<file path="config.mk">
export PLATFORM = ihp-sg13g2
export DESIGN_NAME = filter_chain_pipe
export DESIGN_NICKNAME = d
export VERILOG_FILES = /design/src/rtl/filter_chain_pipe.sv
export SDC_FILE = /design/constraint.sdc
export NUM_CORES = 1
export LEC_CHECK = 0
export BUFFER_PORTS_ARGS = -buffer_cell sg13g2_buf_2
export CAP_MARGIN = 25
export CORE_UTILIZATION = 54
export DETAILED_ROUTE_END_ITERATION = 6
export PLACE_DENSITY = 0.78
export SYNTH_ARGS = -nofsm -noshare
export SYNTH_HDL_FRONTEND = slang
export SYNTH_SLANG_ARGS = --single-unit
</file>
<file path="constraint.sdc">
create_clock -name clk -period 1.9 [get_ports clk]
set_input_delay 0.095 -clock clk [delete_from_list [all_inputs] [get_ports clk]]
set_output_delay 0.095 -clock clk [all_outputs]
set_load 0.01 [all_outputs]
</file>
<file path="src/rtl/filter_chain_pipe.sv">
// Four-stage pixel filter pipeline: gray, scramble, invert, dither+truncate.
// Mode is latched on start-of-frame and travels with each pixel.
module filter_chain_pipe #(
    parameter int CH_W     = 8,
    parameter int OUT_CH_W = 4,
    parameter int IMG_W    = 640
) (
    input  logic                    clk,
    input  logic                    rst,
    input  logic [3:0]              sw,
    input  logic [3*CH_W-1:0]       pix_in,
    input  logic                    in_sof,
    input  logic                    in_valid,
    output logic                    in_ready,
    output logic [3*OUT_CH_W-1:0]   pix_out,
    output logic                    out_sof,
    output logic                    out_valid,
    input  logic                    out_ready
);

    localparam int PW = 3 * CH_W;
    localparam int XW = (IMG_W > 1) ? $clog2(IMG_W) : 1;
    localparam int SH = CH_W - OUT_CH_W - 2;

    logic adv, acc;
    assign adv      = out_ready | ~out_valid;
    assign in_ready = adv & ~rst;
    assign acc      = in_valid & in_ready;

    logic [3:0]    mode_active, mode_in;
    logic [XW-1:0] x, cx;
    logic          y, cy;

    always_comb begin
        mode_in = in_sof ? sw : mode_active;
        cx      = in_sof ? '0 : x;
        cy      = in_sof ? 1'b0 : y;
    end

    // Stage registers; each carries only the mode bits still to be applied.
    logic          v1, v2, v3;
    logic          f1, f2, f3;
    logic [2:0]    m1;
    logic [1:0]    m2;
    logic          m3;
    logic          x1, x2, x3, y1, y2, y3;
    logic [PW-1:0] d1, d2, d3;

    logic [CH_W+1:0] ysum;
    logic [CH_W-1:0] yv;
    logic [PW-1:0]   gin, scr, inv;

    always_comb begin
        ysum = {2'b00, pix_in[PW-1 -: CH_W]}
             + {1'b0, pix_in[2*CH_W-1 -: CH_W], 1'b0}
             + {2'b00, pix_in[CH_W-1:0]};
        yv   = ysum[CH_W+1:2];
        gin  = mode_in[1] ? {yv, yv, yv} : pix_in;
        scr  = m1[1] ? {d1[2*CH_W-1:0], d1[PW-1 -: CH_W]} : d1;
        inv  = m2[1] ? ~d2 : d2;
    end

    logic [1:0]             bay;
    logic [CH_W-1:0]        off;
    logic [3*OUT_CH_W-1:0]  dout;

    always_comb begin
        unique case ({y3, x3})
            2'b00:   bay = 2'd0;
            2'b01:   bay = 2'd2;
            2'b10:   bay = 2'd3;
            default: bay = 2'd1;
        endcase
        off  = CH_W'(bay) << SH;
        dout = '0;
        for (int i = 0; i < 3; i++) begin
            logic [CH_W:0]   s;
            logic [CH_W-1:0] c;
            s = {1'b0, d3[i*CH_W +: CH_W]} + {1'b0, (m3 ? off : '0)};
            c = s[CH_W] ? '1 : s[CH_W-1:0];
            dout[i*OUT_CH_W +: OUT_CH_W] = c[CH_W-1 -: OUT_CH_W];
        end
    end

    always_ff @(posedge clk or posedge rst) begin
        if (rst) begin
            mode_active <= '0;
            x           <= '0;
            y           <= 1'b0;
            {v1, v2, v3, out_valid} <= '0;
            {f1, f2, f3, out_sof}   <= '0;
            m1 <= '0;
            m2 <= '0;
            m3 <= 1'b0;
            {x1, x2, x3, y1, y2, y3} <= '0;
            d1 <= '0;
            d2 <= '0;
            d3 <= '0;
            pix_out <= '0;
        end else if (adv) begin
            if (acc) begin
                if (in_sof)
                    mode_active <= sw;
                if (cx == XW'(IMG_W - 1)) begin
                    x <= '0;
                    y <= ~cy;
                end else begin
                    x <= cx + 1'b1;
                    y <= cy;
                end
            end
            v1 <= acc;
            f1 <= acc & in_sof;
            m1 <= {mode_in[3], mode_in[2], mode_in[0]};
            x1 <= cx[0];
            y1 <= cy;
            d1 <= gin;

            v2 <= v1;
            f2 <= f1;
            m2 <= {m1[2], m1[0]};
            x2 <= x1;
            y2 <= y1;
            d2 <= scr;

            v3 <= v2;
            f3 <= f2;
            m3 <= m2[0];
            x3 <= x2;
            y3 <= y2;
            d3 <= inv;

            out_valid <= v3;
            out_sof   <= f3;
            pix_out   <= dout;
        end
    end

endmodule
</file>
==> run metrics, run 1 <==
status finished, violations left; failing checks fanout limit; number of diodes 0; Syn Nets 658; drt pass-1 iters 4; Tot Pwr 7.41 mW; final worst slack 0.446 ns; f_max 688 MHz; Crit-path slowest cell nor2b_1; CTS max path bufs 2; Yosys top cell area share 49.5%; Lkg Pwr 484 nW; worst hold start pix_in[3]; Int Pwr 5.58 mW; via count 4584; first-pass GRT wire length 27.3 mm; H-Tree Depth 4; Clk pwr share 15.8%; largest net degree at the start of global routing 17; Final setup viols 0; R2R Path Start out_valid; share of layout cells above drive strength 1 9.89%; CP Cell Sequence nor2b_1 -> buf_2 -> buf_1 -> buf_1 -> nor2_1 -> a22oi_1 -> nand3_1 -> o21ai_1; CTS tree built; Clk Latency, worst-skew pair 0.34 ns; root buf cell buf_4; top cells by area, synth dfrbpq_1 (49%), o21ai_1 (9.3%), nand2_1 (5.5%), mux2_1 (4.7%), xnor2_1 (4.2%); Synth Register Bits 101; maximum vdd ir drop 17.5 mV; r2r worst-path depth 8; busiest layer in global routing Metal2; final core utilization 62.3%; max_cap viols 0; DRC viols 0; Metal3 GRT Util 12.2%; Num CTS Buffers 17; YS warnings 1; Synth area leader dfrbpq_1; Nets 752; crit-path leading delay family buffers and inverters; clock sink count 101; Port Buffer Count 47; core box area 0.0179 mm²; crit path launch type flip-flop; Seq/Total Area, Yosys 49.5%; final setup TNS 0 ns; Critical Path Max Stage Delay 0.20 ns; routed vias/inst 6.30; Max Fanout on Critical Path 8; Gate Count Post-Synth 625; worst path bufs/invs 3; gr ovfl total 0; syn_area_per_cell 16.0 µm²; r2r endpoint d1[15]; CP most frequent cell buf_1; Distinct cells, synth 31; RSZ-0062 raised after global routing false; Clock Skew 0.00339 ns; Routed WL 16.3 mm; hold path depth 3; GRT Total Usage 7.89%; die width 171 µm; WS Path Type reg -> reg; sw frac 24.7%; post-route minimum period 1.45 ns; Placer Congestion 0.518; Cell Rows 35; max-fanout violation count 1; Flop pwr share 59.7%; clock-pin slew on the worst setup and hold paths 0.04 ns; Starting Density 55.8%; fin crit share 76.5%; Post-CTS Setup Repair Bufs 0; Die H 171 µm; dpl hpwl 12.7 mm; GRT Metal4 Usage 0%; HP Class in -> reg; Final Hold Violating Endpoints 0; Slew @ Worst Pin 0.331 ns; Area Growth Syn to Fin 11.5%; DR WL/cell 22.3 µm; CP endpoint kind flip-flop; tap cells 0; Sw Pwr 1.83 mW; Worst R2R Setup Slack 0.45 ns; power per cell area 665 mW/mm²; Worst EP required 2.11 ns; Slew Limit Headroom 86.8%; hold worst-path end d1[3]; dpl ws 0.471 ns; CP Data Arrival Time 1.66 ns; Logic pwr share 24.6%; DIE AREA 0.0293 mm²; post-route ant nets 0; Ports 48; Final Max Slew Viols 0; synthesized area 0.0100 mm²; vias in the first global route 4634; initial antenna violation count 0; DR iter-0 viols 268; Metal2 usage 20.2%
==> per-stage QoR <==
step                area, µm²  cells  hold WS, ns
floorplan               10000    625        0.203
global placement        10600    692        0.271
detailed placement      10600    692        0.275
CTS                     11200    728      0.00781
global route            11200    728      0.00726
finish                  11200    728       0.0151
==> placed cells by master, fill, tap and decap left out, drive strengths merged <==
cell type	count
and2	12
buf	121
dlygate4sd3	8
o21ai	102
mux2	26
dfrbpq	101
xnor2	29
nand3	21
nor3	11
a21o	13
nand4	5
nor2	39
and3	3
a22oi	15
or2	4
nor4	12
nand3b	7
nor2b	23
nand2	76
nand2b	9
xor2	8
or4	1
inv	32
a21oi	44
a221oi	4
and4	2
==> per-layer routing <==
metal,vias up,wire [µm]
Metal5,-,37
Metal2,2031,8780
Metal3,96,6960
Metal4,7,495
Metal1,2450,-
==> power groups by stage <==
stage	clock (mW)	sequential [mW]	combinational, mW
6_report	1.17	4.42	1.82
5_1_grt	1.27	4.51	2.05
4_1_cts	1.19	4.43	1.83
3_5_place_dp	0	4.46	1.81
3_3_place_gp	0	4.42	1.76
2_1_floorplan	0	4.36	1.37
==> cells by family (layout without fill, tap and decap cells) <==
logic type / Yosys count / count (layout) / share of synthesized area, %
buf+inv: 58 / 161 / 3.94
mux: 26 / 26 / 4.72
flops: 101 / 101 / 49.5
compound gates: 178 / 178 / 17.1
xor+xnor: 37 / 37 / 5.37
simple gates: 225 / 225 / 19.4
==> worst reg2reg max path, stage by stage, from the launching register on <==
cell and delay, ns:
dfrbpq_1 0.19, nor2b_1 0.20, buf_2 0.16, buf_1 0.18, buf_1 0.19, nor2_1 0.06
a22oi_1 0.12, nand3_1 0.13, o21ai_1 0.09
==> layout make-up <==
class,count,area [µm²]
Timing Repair Buffer,112,976
Clock buffer,17,392
Fill cell,915,6760
Clock inverter,11,59.9
Inverter,21,116
Multi-Input combinational cell,466,4660
Sequential cell,101,4950
==> cells in the mapped netlist (all sizes together) <==
| cell type | count |
|---|---|
| nor3 | 11 |
| a221oi | 4 |
| nor2b | 23 |
| mux2 | 26 |
| nand4 | 5 |
| o21ai | 102 |
| nor4 | 12 |
| a22oi | 15 |
| nor2 | 39 |
| nand3b | 7 |
| and4 | 2 |
| xor2 | 8 |
| a21oi | 44 |
| xnor2 | 29 |
| a21o | 13 |
| or4 | 1 |
| or2 | 4 |
| dfrbpq | 101 |
| buf | 37 |
| nand2 | 76 |
| nand2b | 9 |
| and2 | 12 |
| and3 | 3 |
| nand3 | 21 |
| inv | 21 |
==> how the worst max path moves through the flow <==
stage,startpoint,to,slack (ns),depth (start not counted)
after floorplan,x[0],x[9],0.69,8
after global placement,pix_in[6],d1[15],0.53,8
after detailed placement,out_valid,d1[15],0.47,8
after CTS,out_valid,d1[15],0.46,8
after global routing,pix_in[18],d1[13],0.32,9
final,out_valid,d1[15],0.45,8
==> flip-flops by register name, indices dropped and copies added, names as in the netlist, 2 cells and up <==
register and count:
d3 18, pix_out 12, x 10, m2 2, mode_active 4, d2 18
d1 18, m1 3
==> what timing repair did <==
action,4_1_cts,5_1_grt
hold buffers,8,0
endpoints found under the hold margin,11,0
gates resized for setup,0,0
(Power assumes the default switching activity.)
==> run 2, diff against run 1 <==
--- a/config.mk
+++ b/config.mk
@@ -5,11 +5,12 @@
 export SDC_FILE = /design/constraint.sdc
 export NUM_CORES = 1
 export LEC_CHECK = 0
+export ABC_AREA = 1
 export BUFFER_PORTS_ARGS = -buffer_cell sg13g2_buf_2
 export CAP_MARGIN = 25
-export CORE_UTILIZATION = 54
+export CORE_UTILIZATION = 59
 export DETAILED_ROUTE_END_ITERATION = 6
-export PLACE_DENSITY = 0.78
+export PLACE_DENSITY = 0.82
 export SYNTH_ARGS = -nofsm -noshare
 export SYNTH_HDL_FRONTEND = slang
 export SYNTH_SLANG_ARGS = --single-unit
==> constraint.sdc (replaced) <==
create_clock -name clk -period 1.44 [get_ports clk]
set_input_delay 0.072 -clock clk [delete_from_list [all_inputs] [get_ports clk]]
set_output_delay 0.072 -clock clk [all_outputs]
set_load 0.01 [all_outputs]
==> run 2 against run 1 <==
Net effect: the run still ends with fanout limit unresolved; clock power rose by 30%; cell area fell by 3.2%; first-iteration DRC count increased by 19%; register-to-register slack lost 0.31 ns; final cell count grew 2.1%; clock skew is 0.0027 ns higher.
==> run metrics, run 2 <==
Clock Skew 0.00605 ns; placed cell count 687; root buf cell buf_4; most frequent cells in the layout dfrbpq_1 (100), inv_1 (98), a21oi_1 (94); Final Hold Violating Endpoints 0; CP most frequent cell nand2_2; Final Max Slew Viols 0; initial antenna violation count 0; top cells by count, synth dfrbpq_1 (101), a21oi_1 (94), inv_1 (90); Hold Slack 0.0147 ns; die width 160 µm; Cell Rows 32; Seq/Total Area, Yosys 53.3%; Slew Limit Headroom 86.8%; Num CTS Buffers 17; Area Growth Syn to Fin 16.3%; via count 4344; routed vias/inst 5.85; Worst EP required 1.65 ns; DIE AREA 0.0257 mm²; status finished, violations left; Nets 767; Gate Count Post-Synth 608; HP Class in -> reg; Distinct cells, synth 24; top cells by area, synth dfrbpq_1 (53%), a21oi_1 (9.2%), nand2_1 (5.6%), inv_1 (5.3%), nor2_1 (4.4%); crit path launch type input port; gr ovfl total 0; dpl ws 0.0598 ns; Worst R2R Setup Slack 0.14 ns; Port Buffer Count 47; clock sink count 101; Synth Register Bits 101; max_cap viols 0; DRC viols 0; maximum vdd ir drop 12.3 mV; WS Path Type in -> reg; crit-path leading delay family simple AND/OR/NAND/NOR gates; commonest non-fill, non-tap cell in the layout dfrbpq_1; Critical Path Max Stage Delay 0.35 ns; Final setup viols 0; largest net degree at the start of global routing 17; CP Data Arrival Time 1.57 ns; share of layout cells above drive strength 1 11.8%; Routed WL 14.7 mm; final worst slack 0.0843 ns; Starting Density 61.5%; most frequent cell after synthesis dfrbpq_1; final core utilization 71.5%; H-Tree Depth 4; vias in the first global route 4332; synthesized area 0.00928 mm²; Yosys top cell area share 53.3%; first-pass GRT wire length 24.6 mm; YS warnings 1; f_max 738 MHz; worst path bufs/invs 2; post-route minimum period 1.36 ns; Metal2 Routed Length 7.91 mm; DR WL/cell 19.8 µm; max-fanout violation count 1; Metal3 WL 6.31 mm; fin crit share 94.1%; number of diodes 0; Lkg Pwr 347 nW; Metal4 wire len 502 µm; Finished Layout Cells 743; CTS max path bufs 2; CP endpoint kind flip-flop; clock-pin slew on the worst setup and hold paths 0.03 ns; Crit-path slowest cell dlygate4sd3_1; most common flop cell mapped by yosys dfrbpq_1; Synth area leader dfrbpq_1; dpl hpwl 10.9 mm; CP Cell Sequence dlygate4sd3_1 -> buf_2 -> nand3_1 -> a21oi_1 -> nor2_1 -> nand2_1 -> nand2_2 -> nand2_2 -> nand2_2 -> nand2_2 -> nand2_2 -> nand2_2 -> nand2_2 -> nand2_2 -> nand2_1 -> nand2_1 -> nand3_1 -> a21oi_1; tap cells 0; Clk Latency, worst-skew pair 0.34 ns; Slew @ Worst Pin 0.332 ns; Die H 160 µm; post-route ant nets 0; power per cell area 907 mW/mm²; core box area 0.0151 mm²; syn_area_per_cell 15.3 µm²; Regs by FF count d1 (18), d2 (18), d3 (18); failing checks fanout limit; DR iter-0 viols 318; Ports 48; CTS tree built; Max Fanout on Critical Path 4; Placer Congestion 0.515; drt pass-1 iters 5; GRT Total Usage 7.91%; Syn Nets 641
## run 2: cell types whose count changed after synthesis, sizes merged, moves of 10 or more
cell,previous run,this run
nor3,11,1
nor2b,23,5
a22oi,15,34
nor4,12,1
a21oi,44,94
inv,21,94
mux2,26,3
o21ai,102,40
buf,37,27
nor2,39,58
## run 2: cell type report
type | count | area, µm²
Clock buffer | 17 | 392
Fill cell | 644 | 4300
Inverter | 94 | 524
Sequential cell | 101 | 4950
Timing Repair Buffer | 134 | 1240
Multi-Input combinational cell | 386 | 3630
Clock inverter | 11 | 59.9
## run 2: final timing paths
path                               to  cells past startpoint  startpoint
min reg2reg                        v3                      2          v2
max in group asynchronous          f3                      5         rst
max reg2reg                pix_out[9]                     15          y3
max                            d1[22]                     18  pix_in[19]
min in group asynchronous        x[6]                      3         rst
min                             m1[2]                      5       sw[3]
## run 2: cell families after synthesis
group                     share of synthesized area, %
and+or+nand+nor                                   15.3
AOI/OAI and AO/OA                                 17.8
buffers and inverters                             7.74
DFF                                               53.3
xor gates and xnor gates                          5.32
muxes                                            0.587
## run 2: worst register-to-register path, stage delays in order (launching register included)
cell	delay (ns)
dfrbpq_1	0.21
nand2_1	0.08
inv_2	0.07
and3_1	0.12
inv_1	0.03
a21oi_1	0.06
inv_1	0.05
nor2_1	0.05
inv_1	0.05
nor2_1	0.06
inv_1	0.06
nor2_1	0.06
inv_1	0.06
nor2_1	0.08
a21oi_1	0.05
o21ai_1	0.08
## run 2: timing repair
action | CTS | global route
setup endpoints to repair | 0 | 17
setup buffers | 0 | 13
hold buffers | 21 | 0
gates resized for setup | 0 | 15
endpoints found under the hold margin | 23 | 0
## run 2: layer usage
layer	vias up	part of all wire (%)	track usage [%]
Metal1	2311	-	-
Metal2	1931	54	20.4
Metal3	102	43	12.2
Metal4	0	3.4	0
Metal5	-	0	0
## run 2: power breakdown
group / internal (mW) / switching, mW
combinational: 1.05 / 1.34
clock: 0.861 / 0.658
sequential: 5.41 / 0.477
total: 7.32 / 2.47
## run 2: metrics by stage
step	area, µm²	setup TNS (ns)	total power, mW
4_1_cts	10700	0	9.81
6_report	10800	0	9.80
2_1_floorplan	9280	0	7.49
5_1_grt	10800	-0.00260	10.3
3_3_place_gp	9950	0	8.12
3_5_place_dp	9950	0	8.25
==> run 3, diff against run 2 <==
--- a/config.mk
+++ b/config.mk
@@ -8,9 +8,11 @@
 export ABC_AREA = 1
 export BUFFER_PORTS_ARGS = -buffer_cell sg13g2_buf_2
 export CAP_MARGIN = 25
+export CORE_MARGIN = 24
 export CORE_UTILIZATION = 59
 export DETAILED_ROUTE_END_ITERATION = 6
 export PLACE_DENSITY = 0.82
+export REMOVE_ABC_BUFFERS = 1
 export SYNTH_ARGS = -nofsm -noshare
 export SYNTH_HDL_FRONTEND = slang
 export SYNTH_SLANG_ARGS = --single-unit
==> run 3 against run 2 <==
Net effect: the flow still finishes with violations (fanout limit); via count shrank 0.71%; die area grew 17%; core utilization shrank 0.31 points; count of clock-buffer cells in the layout is the same; first-iteration DRC count shrank 38%; fmax shrank 3.3%; worst hold slack gained 0.0069 ns; critical path type unchanged; largest power group unchanged.
==> run metrics, run 3 (synthesis results as in run 2) <==
Sw Pwr 2.45 mW; R2R Path Start x[0]; max-fanout violation count 1; Critical Path Max Stage Delay 0.38 ns; DP Area 0.00997 mm²; Final Hold Violating Endpoints 0; Worst EP required 1.65 ns; tap cells 0; GRT Metal4 Usage 0.0292%; largest net degree at the start of global routing 17; Clk Latency, worst-skew pair 0.34 ns; clock-pin slew on the worst setup and hold paths 0.04 ns; Hold Slack 0.0216 ns; final core utilization 71.2%; Metal3 GRT Util 10.2%; Logic pwr share 24.6%; Flop pwr share 60.0%; dpl hpwl 11.4 mm; Slew @ Worst Pin 0.311 ns; max_cap viols 0; gr ovfl total 0; status finished, violations left; via count 4313; Metal2 usage 17.4%; failing checks fanout limit; Placer Congestion 0.509; Final Max Slew Viols 0; Crit-path slowest cell dlygate4sd3_1; H-Tree Depth 4; most frequent cells in the layout inv_1 (98), dfrbpq_1 (98), a21oi_1 (93); busiest layer in global routing Metal2; Design Area, Final 0.0108 mm²; CP most frequent cell nand2_2; share of layout cells above drive strength 1 12.2%; Routed WL 14.9 mm; CP Data Arrival Time 1.61 ns; root buf cell buf_4; post-route minimum period 1.40 ns; Worst R2R Setup Slack 0.04 ns; worst hold start sw[3]; number of diodes 0; Max Fanout on Critical Path 4; Clock Skew 0.00284 ns; sw frac 25.1%; r2r endpoint y; fin crit share 97.3%; post-route ant nets 0; r2r worst-path depth 11; Num CTS Buffers 17; DR WL/cell 20.1 µm; Nets 768; CTS max path bufs 2; Clk pwr share 15.4%; DRC viols 0; vias in the first global route 4198; hold worst-path end m1[2]; crit path launch type input port; Die H 173 µm; Final setup viols 0; first-pass GRT wire length 24.4 mm; DIE AREA 0.0301 mm²; routed vias/inst 5.80; Int Pwr 7.33 mW; CP endpoint kind flip-flop; Slew Limit Headroom 87.6%; fill cell count 681; die width 173 µm; GRT Total Usage 6.70%; dpl ws 0.0502 ns; hold path depth 5; Lkg Pwr 343 nW; f_max 714 MHz; final setup TNS 0 ns; DR iter-0 viols 196; CP Cell Sequence dlygate4sd3_1 -> inv_1 -> o21ai_1 -> a21oi_1 -> nor2_1 -> nand2_1 -> nand2_2 -> nand2_2 -> nand2_2 -> nand2_2 -> nand2_2 -> nand2_2 -> nand2_2 -> nand2_2 -> nand3_1 -> nand3_1 -> a21oi_1; final worst slack 0.0385 ns; Cell Rows 32; maximum vdd ir drop 13.6 mV; WS Path Type in -> reg; Ports 48; Tot Pwr 9.78 mW; core box area 0.0152 mm²; placed cell count 691; Finished Layout Cells 744; CTS tree built; Regs by FF count d1 (18), d2 (18), d3 (18); clock sink count 101; HP Class in -> reg; Area Growth Syn to Fin 16.3%; drt pass-1 iters 4; Starting Density 61.2%; Port Buffer Count 47; power per cell area 907 mW/mm²; initial antenna violation count 0
[run 3: cell types whose count changed in the layout (fill, tap and decap cells not counted), sizes merged]
cell	change
dlygate4sd3	-1
buf	+3
dlygate4sd2	-1
[run 3: final cells by class]
type	count	area, µm²	area share, %
clock buffer	17	392	3.63
clock inverter	11	59.9	0.555
inverter	94	524	4.86
multi-input combinational	386	3640	33.7
sequential	101	4950	45.9
timing repair buffer	135	1220	11.3
[run 3: repair_timing]
| item | in CTS | in global routing |
|---|---|---|
| endpoints found under the hold margin | 19 | 0 |
| resized for setup | 0 | 17 |
| hold buffers | 19 | 0 |
| setup endpoints to repair | 0 | 18 |
| setup buffers | 0 | 13 |
[run 3: worst max-delay path by stage]
| stage | cells after the start | from | to |
|---|---|---|---|
| CTS | 19 | pix_in[3] | d1[14] |
| global placement | 15 | y3 | pix_out[9] |
| global route | 12 | x[0] | x[7] |
| finish | 17 | pix_in[18] | d1[7] |
| floorplan | 8 | out_valid | x[8] |
| detailed placement | 18 | pix_in[10] | d1[14] |
[run 3: layer usage]
metal	vias to the layer above	routed length [µm]	share of wire (%)
Metal5	-	0	0
Metal4	0	508	3.4
Metal3	106	6330	42
Metal2	1889	8080	54
Metal1	2318	-	-
[run 3: worst max-delay path, delay by kind of cell]
kind	cells	cell delay (ns)
AND/OR/NAND/NOR	12	0.81
AO/OA/AOI/OAI	3	0.30
buffers and inverters	2	0.44
[run 3: power groups by stage]
stage	logic [mW]	clock network, mW	registers, mW
global route	2.74	1.66	5.98
floorplan	1.63	0	5.89
detailed placement	2.33	0	5.91
global placement	2.24	0	5.87
CTS	2.38	1.54	5.87
finish	2.41	1.51	5.87
